## src/rtl/adc_pkg.sv

```systemverilog
// Shared constants, FSM state type and channel-selection helper for the ADC scan controller.
package adc_pkg;

  localparam int FRAME_BITS     = 16;
  localparam int ADDR_POS_ADD2  = 3;
  localparam int DATA_FIRST_POS = 5;
  localparam int CH_W           = 3;
  localparam int CH_N           = 1 << CH_W;

  typedef enum logic [1:0] {IDLE, START, SHIFT} state_t;

  // Next enabled channel strictly above cur, wrapping; returns cur when it is the only one set.
  function automatic logic [CH_W-1:0] next_ch(input logic [CH_N-1:0] mask,
                                              input logic [CH_W-1:0] cur);
    logic [CH_W-1:0] r;
    logic [CH_W-1:0] c;
    r = cur;
    for (int i = CH_N - 1; i >= 1; i--) begin
      c = cur + CH_W'(i);
      if (mask[c]) r = c;
    end
    return r;
  endfunction

endpackage

```

## src/rtl/adc_sclk_gen.sv

```systemverilog
// SCLK generator: CLK_DIV-cycle half periods, idles high, one-cycle strobes marking each edge.
module adc_sclk_gen #(
  parameter int CLK_DIV = 25
) (
  input  logic int_clk,
  input  logic rst,
  input  logic en,
  output logic sclk,
  output logic fall_pulse,
  output logic rise_pulse
);

  localparam int CNT_W = $clog2(CLK_DIV);

  logic [CNT_W-1:0] cnt;
  logic             half_done;

  assign half_done = (cnt == CNT_W'(CLK_DIV - 1));

  // Strobes are registered alongside sclk so they mark the cycle in which the new level appears.
  always_ff @(posedge int_clk or posedge rst) begin
    if (rst) begin
      cnt        <= '0;
      sclk       <= 1'b1;
      fall_pulse <= 1'b0;
      rise_pulse <= 1'b0;
    end else begin
      fall_pulse <= 1'b0;
      rise_pulse <= 1'b0;
      if (!en) begin
        cnt  <= '0;
        sclk <= 1'b1;
      end else if (half_done) begin
        cnt        <= '0;
        sclk       <= ~sclk;
        fall_pulse <= sclk;
        rise_pulse <= ~sclk;
      end else begin
        cnt <= cnt + 1'b1;
      end
    end
  end

endmodule

```

## src/rtl/adc_scan_controller.sv

```systemverilog
// Round-robin scan of an 8-channel serial ADC; publishes each result with its channel and threshold flag.
module adc_scan_controller
  import adc_pkg::*;
#(
  parameter int CLK_DIV = 25,
  parameter int NUM_CH  = 8,
  parameter int DATA_W  = 12
) (
  input  logic              int_clk,
  input  logic              rst,
  input  logic              enable,
  input  logic [NUM_CH-1:0] ch_mask,
  input  logic [DATA_W-1:0] threshold,
  input  logic              dout,
  output logic              cs,
  output logic              sclk,
  output logic              din,
  output logic [DATA_W-1:0] sample_data,
  output logic [CH_W-1:0]   sample_ch,
  output logic              sample_valid,
  output logic [NUM_CH-1:0] digital_bits
);

  localparam int BC_W = $clog2(FRAME_BITS + 1);

  state_t            state, state_nxt;
  logic              fall_pulse, rise_pulse;
  logic              run_req, frame_end, capture, thr_load, din_bit;
  logic [BC_W-1:0]   bit_cnt;
  logic [CH_W-1:0]   addr, prev_ch;
  logic              first_frame;
  logic              dout_p0, dout_p1;
  logic [DATA_W-1:0] shreg, thr_q, word;

  adc_sclk_gen #(.CLK_DIV(CLK_DIV)) u_sclk_gen (
    .int_clk    (int_clk),
    .rst        (rst),
    .en         (state != IDLE),
    .sclk       (sclk),
    .fall_pulse (fall_pulse),
    .rise_pulse (rise_pulse)
  );

  assign run_req   = enable && (ch_mask != '0);
  assign frame_end = (state == SHIFT) && rise_pulse && (bit_cnt == BC_W'(FRAME_BITS));
  assign capture   = (state != IDLE) && rise_pulse && (bit_cnt >= BC_W'(DATA_FIRST_POS));
  assign thr_load  = run_req && ((state == IDLE) || frame_end);
  assign word      = {shreg[DATA_W-2:0], dout_p1};

  always_ff @(posedge int_clk or posedge rst) begin
    if (rst) state <= IDLE;
    else     state <= state_nxt;
  end

  always_comb begin
    state_nxt = state;
    cs        = 1'b1;
    case (state)
      IDLE:  if (run_req) state_nxt = START;
      START: begin
        cs = 1'b0;
        if (fall_pulse) state_nxt = SHIFT;
      end
      SHIFT: begin
        cs = 1'b0;
        if (frame_end && !run_req) state_nxt = IDLE;
      end
      default: state_nxt = IDLE;
    endcase
  end

  // bit_cnt holds the number of falling edges already seen, so the upcoming edge is bit_cnt+1.
  always_comb begin
    din_bit = 1'b0;
    case (bit_cnt)
      BC_W'(ADDR_POS_ADD2 - 1): din_bit = addr[2];
      BC_W'(ADDR_POS_ADD2):     din_bit = addr[1];
      BC_W'(ADDR_POS_ADD2 + 1): din_bit = addr[0];
      default:                  din_bit = 1'b0;
    endcase
  end

  // Result read in a frame belongs to the address sent in the previous frame (prev_ch).
  always_ff @(posedge int_clk or posedge rst) begin
    if (rst) begin
      dout_p0      <= 1'b0;
      dout_p1      <= 1'b0;
      din          <= 1'b0;
      bit_cnt      <= '0;
      addr         <= '0;
      prev_ch      <= '0;
      first_frame  <= 1'b1;
      sample_valid <= 1'b0;
      sample_ch    <= '0;
      sample_data  <= '0;
      digital_bits <= '0;
    end else begin
      dout_p0      <= dout;
      dout_p1      <= dout_p0;
      sample_valid <= 1'b0;
      if (state == IDLE) begin
        bit_cnt <= '0;
        din     <= 1'b0;
        if (run_req) begin
          addr        <= next_ch(ch_mask, {CH_W{1'b1}});
          first_frame <= 1'b1;
        end
      end else begin
        if (fall_pulse) begin
          bit_cnt <= bit_cnt + 1'b1;
          din     <= din_bit;
        end
        if (frame_end) begin
          if (!first_frame) begin
            sample_valid          <= 1'b1;
            sample_data           <= word;
            sample_ch             <= prev_ch;
            digital_bits[prev_ch] <= (word > thr_q);
          end
          prev_ch     <= addr;
          first_frame <= 1'b0;
          bit_cnt     <= '0;
          if (run_req) addr <= next_ch(ch_mask, addr);
        end
      end
    end
  end

  always_ff @(posedge int_clk) begin
    if (capture)  shreg <= {shreg[DATA_W-2:0], dout_p1};
    if (thr_load) thr_q <= threshold;
  end

endmodule

```

## config.mk

```make
export PLATFORM = ihp-sg13g2
export DESIGN_NAME = adc_scan_controller
export DESIGN_NICKNAME = d
export VERILOG_FILES = /design/src/rtl/adc_pkg.sv /design/src/rtl/adc_sclk_gen.sv /design/src/rtl/adc_scan_controller.sv
export SDC_FILE = /design/constraint.sdc
export NUM_CORES = 1
export LEC_CHECK = 0
export BUFFER_PORTS_ARGS = -buffer_cell sg13g2_buf_2
export CORE_ASPECT_RATIO = 1.4
export CORE_MARGIN = 24
export CORE_UTILIZATION = 30
export DETAILED_ROUTE_END_ITERATION = 16
export PLACE_DENSITY = 0.54
export SETUP_SLACK_MARGIN = 0.05
export SLEW_MARGIN = 15
export SYNTH_ARGS = -nofsm -noshare
export SYNTH_HDL_FRONTEND = slang
export SYNTH_SLANG_ARGS = --single-unit
```

## constraint.sdc

```tcl
create_clock -name int_clk -period 2.1 [get_ports int_clk]
set_clock_uncertainty 0.15 [all_clocks]
set_input_delay 0.21 -clock int_clk [delete_from_list [all_inputs] [get_ports int_clk]]
set_output_delay 0.21 -clock int_clk [all_outputs]
set_load 0.005 [all_outputs]
```

==> out/metrics.yaml, run 1 <==
run_status:
  status: "finished with violations"
  violations: "fanout limit"
sta:
  grt_setup_unrepaired: "no"
  drv_fanout: 1
  period_share_pct: 85.8
  max_freq_mhz: 555
  layout_min_cycle_time_ps: 1800
  tns_ps: 0
  max-slew-margin-rel_pct: 77.8
  drv_slew: 0
  worstMarginPinSlew_ps: 558
  setup_violations: 0
  hold_viol_final: 0
yosys:
  ys_seq_area_share_pct: 46.7
  synthFlopType: "dfrbpq_1"
  netlist_instances: 426
  ys_seq_elements: 72
  yosysWarnings: 1
  ys_types: 36
  synth_area_sq_um: 7550
  syn_avg_cell_area_sq_um: 17.7
clock_network:
  tritoncts: "done"
  ctsHoldBuffers: 13
  clk_pin_slew_ps: 30
  clock_path_buffers: 2
  numCtsBuffers: 17
  cts-htree-levels: 4
  ctsResizeCount: 0
  cts_root_buffer: "buf_8"
  clock_sinks: 72
  post_cts.repair.setup_buffers: 0
  clkLatencyLatePin_ps: 300
routing:
  num_vias: 3180
  viasPerCell: 5.99
  drt-total-wl_um: 14200
  drt_iter0_markers: 151
  drcViolationCount: 0
  dr.pass1.iters: 4
  drtAntennaViolNets: 0
  wl_per_cell_um: 26.6
final_layout:
  drive_above_1_share_pct: 14.3
  syn2layout_area_growth_pct: 18.3
  insertedDiodeCount: 0
  stdcell_area_sq_um: 8930
  num-fill-cells: 1587
  utilization_pct: 36.0
  final_nets: 549
critical_path:
  crit_chain: "buf_1 -> mux2_1 -> mux4_1 -> nor2_1 -> and3_1 -> a21o_1 -> mux2_1"
  critPathCaptureType: "flop"
  start_kind: "flop"
  worstSetupPathType: "flop to flop"
  arrival_ps: 1840
  required_ps: 2130
  critPathMostFrequentCell: "mux2_1"
  worst_path_max_delay_cell: "dfrbpq_1"
  cp_max_fo: 8
  max_stage_delay_ps: 260
  rr_worst_depth: 7
global_route:
  grt_util_all_layers_pct: 4.55
  top_usage_layer: "Metal2"
  grt_max_degree: 17
  grt_pass1_vias: 3195
  overflow: 0
  antenna_found_initial: 0
  grt_pass1_wl_um: 22000
  grt_use_metal3_pct: 6.54
  grt_use_metal4_pct: 0
  use_metal2_pct: 12.4
place:
  dp_hpwl_um: 11100
  placed_area_sq_um: 7930
  gp_congestion: 0.515
  io_buffers: 50
power:
  fin_total_pwr_mw: 5.20
  p_per_area_nw_per_um2: 582
  p_leak_nw: 1040
  peakVddDrop_mv: 7.34
worst_hold_path:
  worstHoldPathCells: 3
  worstHoldPathType: "primary input to flop"
flow_run:
  drv_cap: 0
floorplanning:
  core-area_sq_um: 24800
  die_height_um: 236
  start_util_pct: 30.5
  io_pins: 51
  fp.dieW_um: 182
  taps: 0
  rows: 49
  die_area_sq_um: 42900
## per-layer routing
metal,up-vias,wire length (um)
Metal5,-,0
Metal4,0,223
Metal3,44,5890
Metal2,1418,8030
Metal1,1718,-
## cells by family (layout without fill, tap and decap cells)
group | after synthesis | count (layout) | share of synthesized area [%]
other cells | 1 | 23 | 0.0961
buf+inv | 58 | 141 | 7.88
xor+xnor | 17 | 17 | 3.27
compound gates | 69 | 69 | 8.74
simple gates | 155 | 155 | 18.2
flops | 72 | 72 | 46.7
mux | 54 | 54 | 15.1
## power by group
part | switching (mW) | internal [mW]
clock network | 0.467 | 1.15
registers | 0.141 | 2.16
logic | 0.637 | 0.649
total | 1.25 | 3.95
## synth_stat cells (all sizes together) (7+ instances only)
master / n / area share, %
a21oi: 20 / 2.4
buf: 37 / 6.4
dfrbpq: 72 / 47
inv: 21 / 1.5
mux2: 46 / 11
mux4: 8 / 4.0
nand2: 34 / 3.3
nand2b: 21 / 2.6
nand3: 15 / 1.8
nand4: 7 / 1.0
nor2: 26 / 2.5
nor2b: 18 / 2.2
nor3: 16 / 2.0
o21ai: 40 / 4.8
xnor2: 11 / 2.1
## cells in the final DEF (no fill, tap or decap), types with 4 or more instances in the layout
cell type       n
a21oi_1        20
a221oi_1        4
buf_1          29
buf_16         16
buf_2          52
dfrbpq_1       72
dlygate4sd3_1  13
inv_1          29
mux2_1         45
mux4_1          8
nand2_1        33
nand2b_1       20
nand3_1        15
nand4_1         7
nor2_1         26
nor2b_1        18
nor3_1         15
nor4_1          4
o21ai_1        40
or2_1           4
tiehi          23
xnor2_1        11
xor2_1          6
## layout make-up
type	instances	area (sq um)	share of cell area [%]
Tie cell	23	167	1.87
Multi-Input combinational cell	295	3420	38.3
Clock buffer	17	749	8.39
Inverter	21	114	1.28
Clock inverter	8	43.5	0.487
Sequential cell	72	3530	39.5
Timing Repair Buffer	95	909	10.2
## flip-flops by register name (all words and copies together) (netlist names)
name                   flops
dout_p1                    1
prev_ch                    3
digital_bits               8
first_frame                1
u_sclk_gen.cnt             5
dout_p0                    1
sample_ch                  3
din                        1
u_sclk_gen.sclk            1
sample_valid               1
bit_cnt                    5
u_sclk_gen.rise_pulse      1
u_sclk_gen.fall_pulse      1
state                      2
shreg                     11
sample_data               12
thr_q                     12
addr                       3
## worst max-delay path: cells and delay by family (launching register included)
family | cells | cell delay, ps
flip-flops | 1 | 260
multiplexers | 3 | 640
AND/OR/NAND/NOR | 2 | 250
AO/OA/AOI/OAI | 1 | 140
buffers and inverters | 1 | 240
## worst paths after layout
check | startpoint | end | slack, ps
max reg2reg | addr[1] | addr[2] | 300
min | enable | state[1] | 50
min reg2reg | dout_p0 | dout_p1 | 50
max in group asynchronous | rst | u_sclk_gen.sclk | 1160
min in group asynchronous | rst | dout_p0 | 80
max | addr[1] | addr[2] | 300
## stage by stage
step | hold slack (ps) | worst slack [ps] | instances
finish | 46.9 | 298 | 531
global route | 42.7 | 81.0 | 531
CTS | 41.1 | 279 | 531
detailed placement | 44.2 | 282 | 493
global placement | 35.3 | 337 | 493
floorplan | 33.6 | 504 | 448
Power figures use the tool's default switching activity.
==> run 2, diff against run 1 <==
- GPL_TIMING_DRIVEN: not set -> 1
- REMOVE_ABC_BUFFERS: not set -> 1
==> run 2 against run 1 <==
  * The flow still finishes with violations (fanout limit)
  * Sequential share of layout area is 0.10 points lower
  * Die area stayed put
  * Count of clock-buffer cells in the layout stayed put
  * Flip-flop and latch count stayed put
  * Maximum frequency is 2.5% lower
  * First-iteration DRC count is 14% lower
  * Utilization is 0.095 points higher
  * Final cell count is 0.38% higher
  * Clock power hardly changed
  * Power is 0.48% lower
  * Hold slack worse by 5.5 ps
  * Largest power group unchanged
  * Highest routed layer unchanged
==> out/metrics.yaml, run 2 (synthesized netlist as in run 1, its figures left out) <==
sta:
  period_share_pct: 88.0  # +2.2 points
  grt_setup_unrepaired: "no"
  drv_fanout: 1  # unchanged
  drv_slew: 0  # unchanged
  worstMarginPinSlew_ps: 419  # -139 ps
  hold_viol_final: 0  # unchanged
  whs_ps: 41.4  # -5.45 ps
  max_freq_mhz: 541  # -2.5%
  layout_min_cycle_time_ps: 1850  # +45.7 ps
  setup_violations: 0  # unchanged
  max-slew-margin-rel_pct: 83.3  # +5.6 points
  worst_slack_ps: 252  # -45.7 ps
place:
  dp_hpwl_um: 10800  # -3.0%
  placed_area_sq_um: 7920  # -0.11%
  pre_cts_ws_ps: 279  # -2.46 ps
  io_buffers: 50  # unchanged
  dp.cells: 493  # unchanged
  gp_congestion: 0.531  # +3.1%
floorplanning:
  rows: 49  # unchanged
  core-area_sq_um: 24800  # unchanged
  fp.dieW_um: 182  # unchanged
  die_area_sq_um: 42900  # unchanged
  die_height_um: 236  # unchanged
  start_util_pct: 30.5  # unchanged
  io_pins: 51  # unchanged
  taps: 0  # unchanged
final_layout:
  regArea_sq_um: 3530  # unchanged
  multi_input_area_sq_um: 3420  # unchanged
  instances_no_fill: 533  # +0.38%
  reg.largest.list: "sample_data: 12 flops, thr_q: 12 flops, shreg: 11 flops"
  layout.cells.most_common: "dfrbpq_1"
  layout_common_cells: "72 x dfrbpq_1, 51 x buf_2, 45 x mux2_1"
  num-fill-cells: 1578  # -0.57%
  syn2layout_area_growth_pct: 18.6
  utilization_pct: 36.1  # +0.095 points
  final_nets: 551  # +0.36%
  insertedDiodeCount: 0  # unchanged
  stdcell_area_sq_um: 8960  # +0.26%
  drive_above_1_share_pct: 13.9  # -0.43 points
clock_network:
  cts_root_buffer: "buf_8"
  ctsResizeCount: 0  # unchanged
  clkLatencyLatePin_ps: 300  # about the same
  numCtsBuffers: 17  # unchanged
  clock_path_buffers: 2  # unchanged
  cts-htree-levels: 4  # unchanged
  tritoncts: "done"
  clk_pin_slew_ps: 30  # about the same
  clock_sinks: 72  # unchanged
routing:
  drtAntennaViolNets: 0  # unchanged
  num_vias: 3222  # +1.3%
  drcViolationCount: 0  # unchanged
  viasPerCell: 6.05  # +0.94%
  dr.pass1.iters: 5  # +1
  drt_iter0_markers: 130  # -14%
  drt-total-wl_um: 13600  # -3.5%
  wl_per_cell_um: 25.6  # -3.9%
run_status:
  violations: "fanout limit"
  status: "finished with violations"
global_route:
  grt_util_all_layers_pct: 4.38  # -0.17 points
  antenna_found_initial: 0  # unchanged
  grt_pass1_vias: 3246  # +1.6%
  overflow: 0  # unchanged
  grt_pass1_wl_um: 21400  # -2.5%
  grt_max_degree: 17  # unchanged
flow_run:
  drv_cap: 0  # unchanged
critical_path:
  r2r_start: "addr[1]"
  timing.rr.end: "addr[2]"
  rr_worst_depth: 7  # unchanged
  arrival_ps: 1880  # +40 ps
  cp_max_fo: 7  # -1
  r2r_setup_slack_ps: 250  # -50 ps
  critPathCaptureType: "flop"
  required_ps: 2140  # about the same
  start_kind: "flop"
  worstSetupPathType: "flop to flop"
worst_hold_path:
  min-delay-start: "dout_p0"
  hold-path-endpoint: "dout_p1"
  worstHoldPathType: "flop to flop"
  worstHoldPathCells: 0  # -3
power:
  peakVddDrop_mv: 7.65  # +4.2%
  p_leak_nw: 1040  # -0.11%
  p_per_area_nw_per_um2: 578  # -0.74%
## run 2: cell count changes in the layout (fill, tap and decap cells not counted)
cell           delta
buf_4             -1
buf_1             +2
buf_2             -1
dlygate4sd3_1     +2
## run 2: how the worst max path moves through the flow
stage                    start         endpoint  slack [ps]  cells past startpoint
floorplan           bit_cnt[0]  digital_bits[7]         -10                      7
finish                 addr[1]          addr[2]         250                      7
detailed placement     addr[1]          addr[1]         280                      8
global route        bit_cnt[0]         thr_q[0]          70                      6
global placement       addr[1]          addr[2]         340                      7
CTS                    addr[1]          addr[1]         270                      8
## run 2: critical path, stage by stage, from the launching register on
cell,delay [ps]
dfrbpq_1,290
buf_1,240
mux2_1,230
mux4_1,220
nor2_1,110
and3_1,160
a21o_1,150
mux2_1,170
## run 2: through the flow
| step | TNS, ps | power [mW] |
|---|---|---|
| 2_1_floorplan | -14.5 | 3.27 |
| 3_3_place_gp | 0 | 3.54 |
| 3_5_place_dp | 0 | 3.56 |
| 4_1_cts | 0 | 5.21 |
| 5_1_grt | 0 | 5.42 |
| 6_report | 0 | 5.18 |
## run 2: power by group
| group | internal (mW) | total (mW) | switching, mW |
|---|---|---|---|
| clock network | 1.15 | 1.61 | 0.455 |
| logic | 0.650 | 1.28 | 0.632 |
| registers | 2.16 | 2.29 | 0.133 |
## run 2: repair_timing
| item | 4_1_cts | 5_1_grt |
|---|---|---|
| setup buffers | 0 | 0 |
| hold buffers | 15 | 0 |
| endpoints found under the hold margin | 15 | 0 |
## run 2: area by class of cell
type	instances	area share [%]
sequential	72	39.4
clock buffer	17	8.37
timing repair buffer	97	10.4
tie	23	1.86
inverter	21	1.28
multi-input combinational	295	38.2
clock inverter	8	0.486
## run 2: routing by layer
layer / track usage (%) / up-vias / routed length, um
Metal1: - / 1714 / -
Metal2: 11.7 / 1445 / 7580
Metal3: 6.42 / 63 / 5740
Metal4: 0 / 0 / 323
Metal5: 0 / - / 0
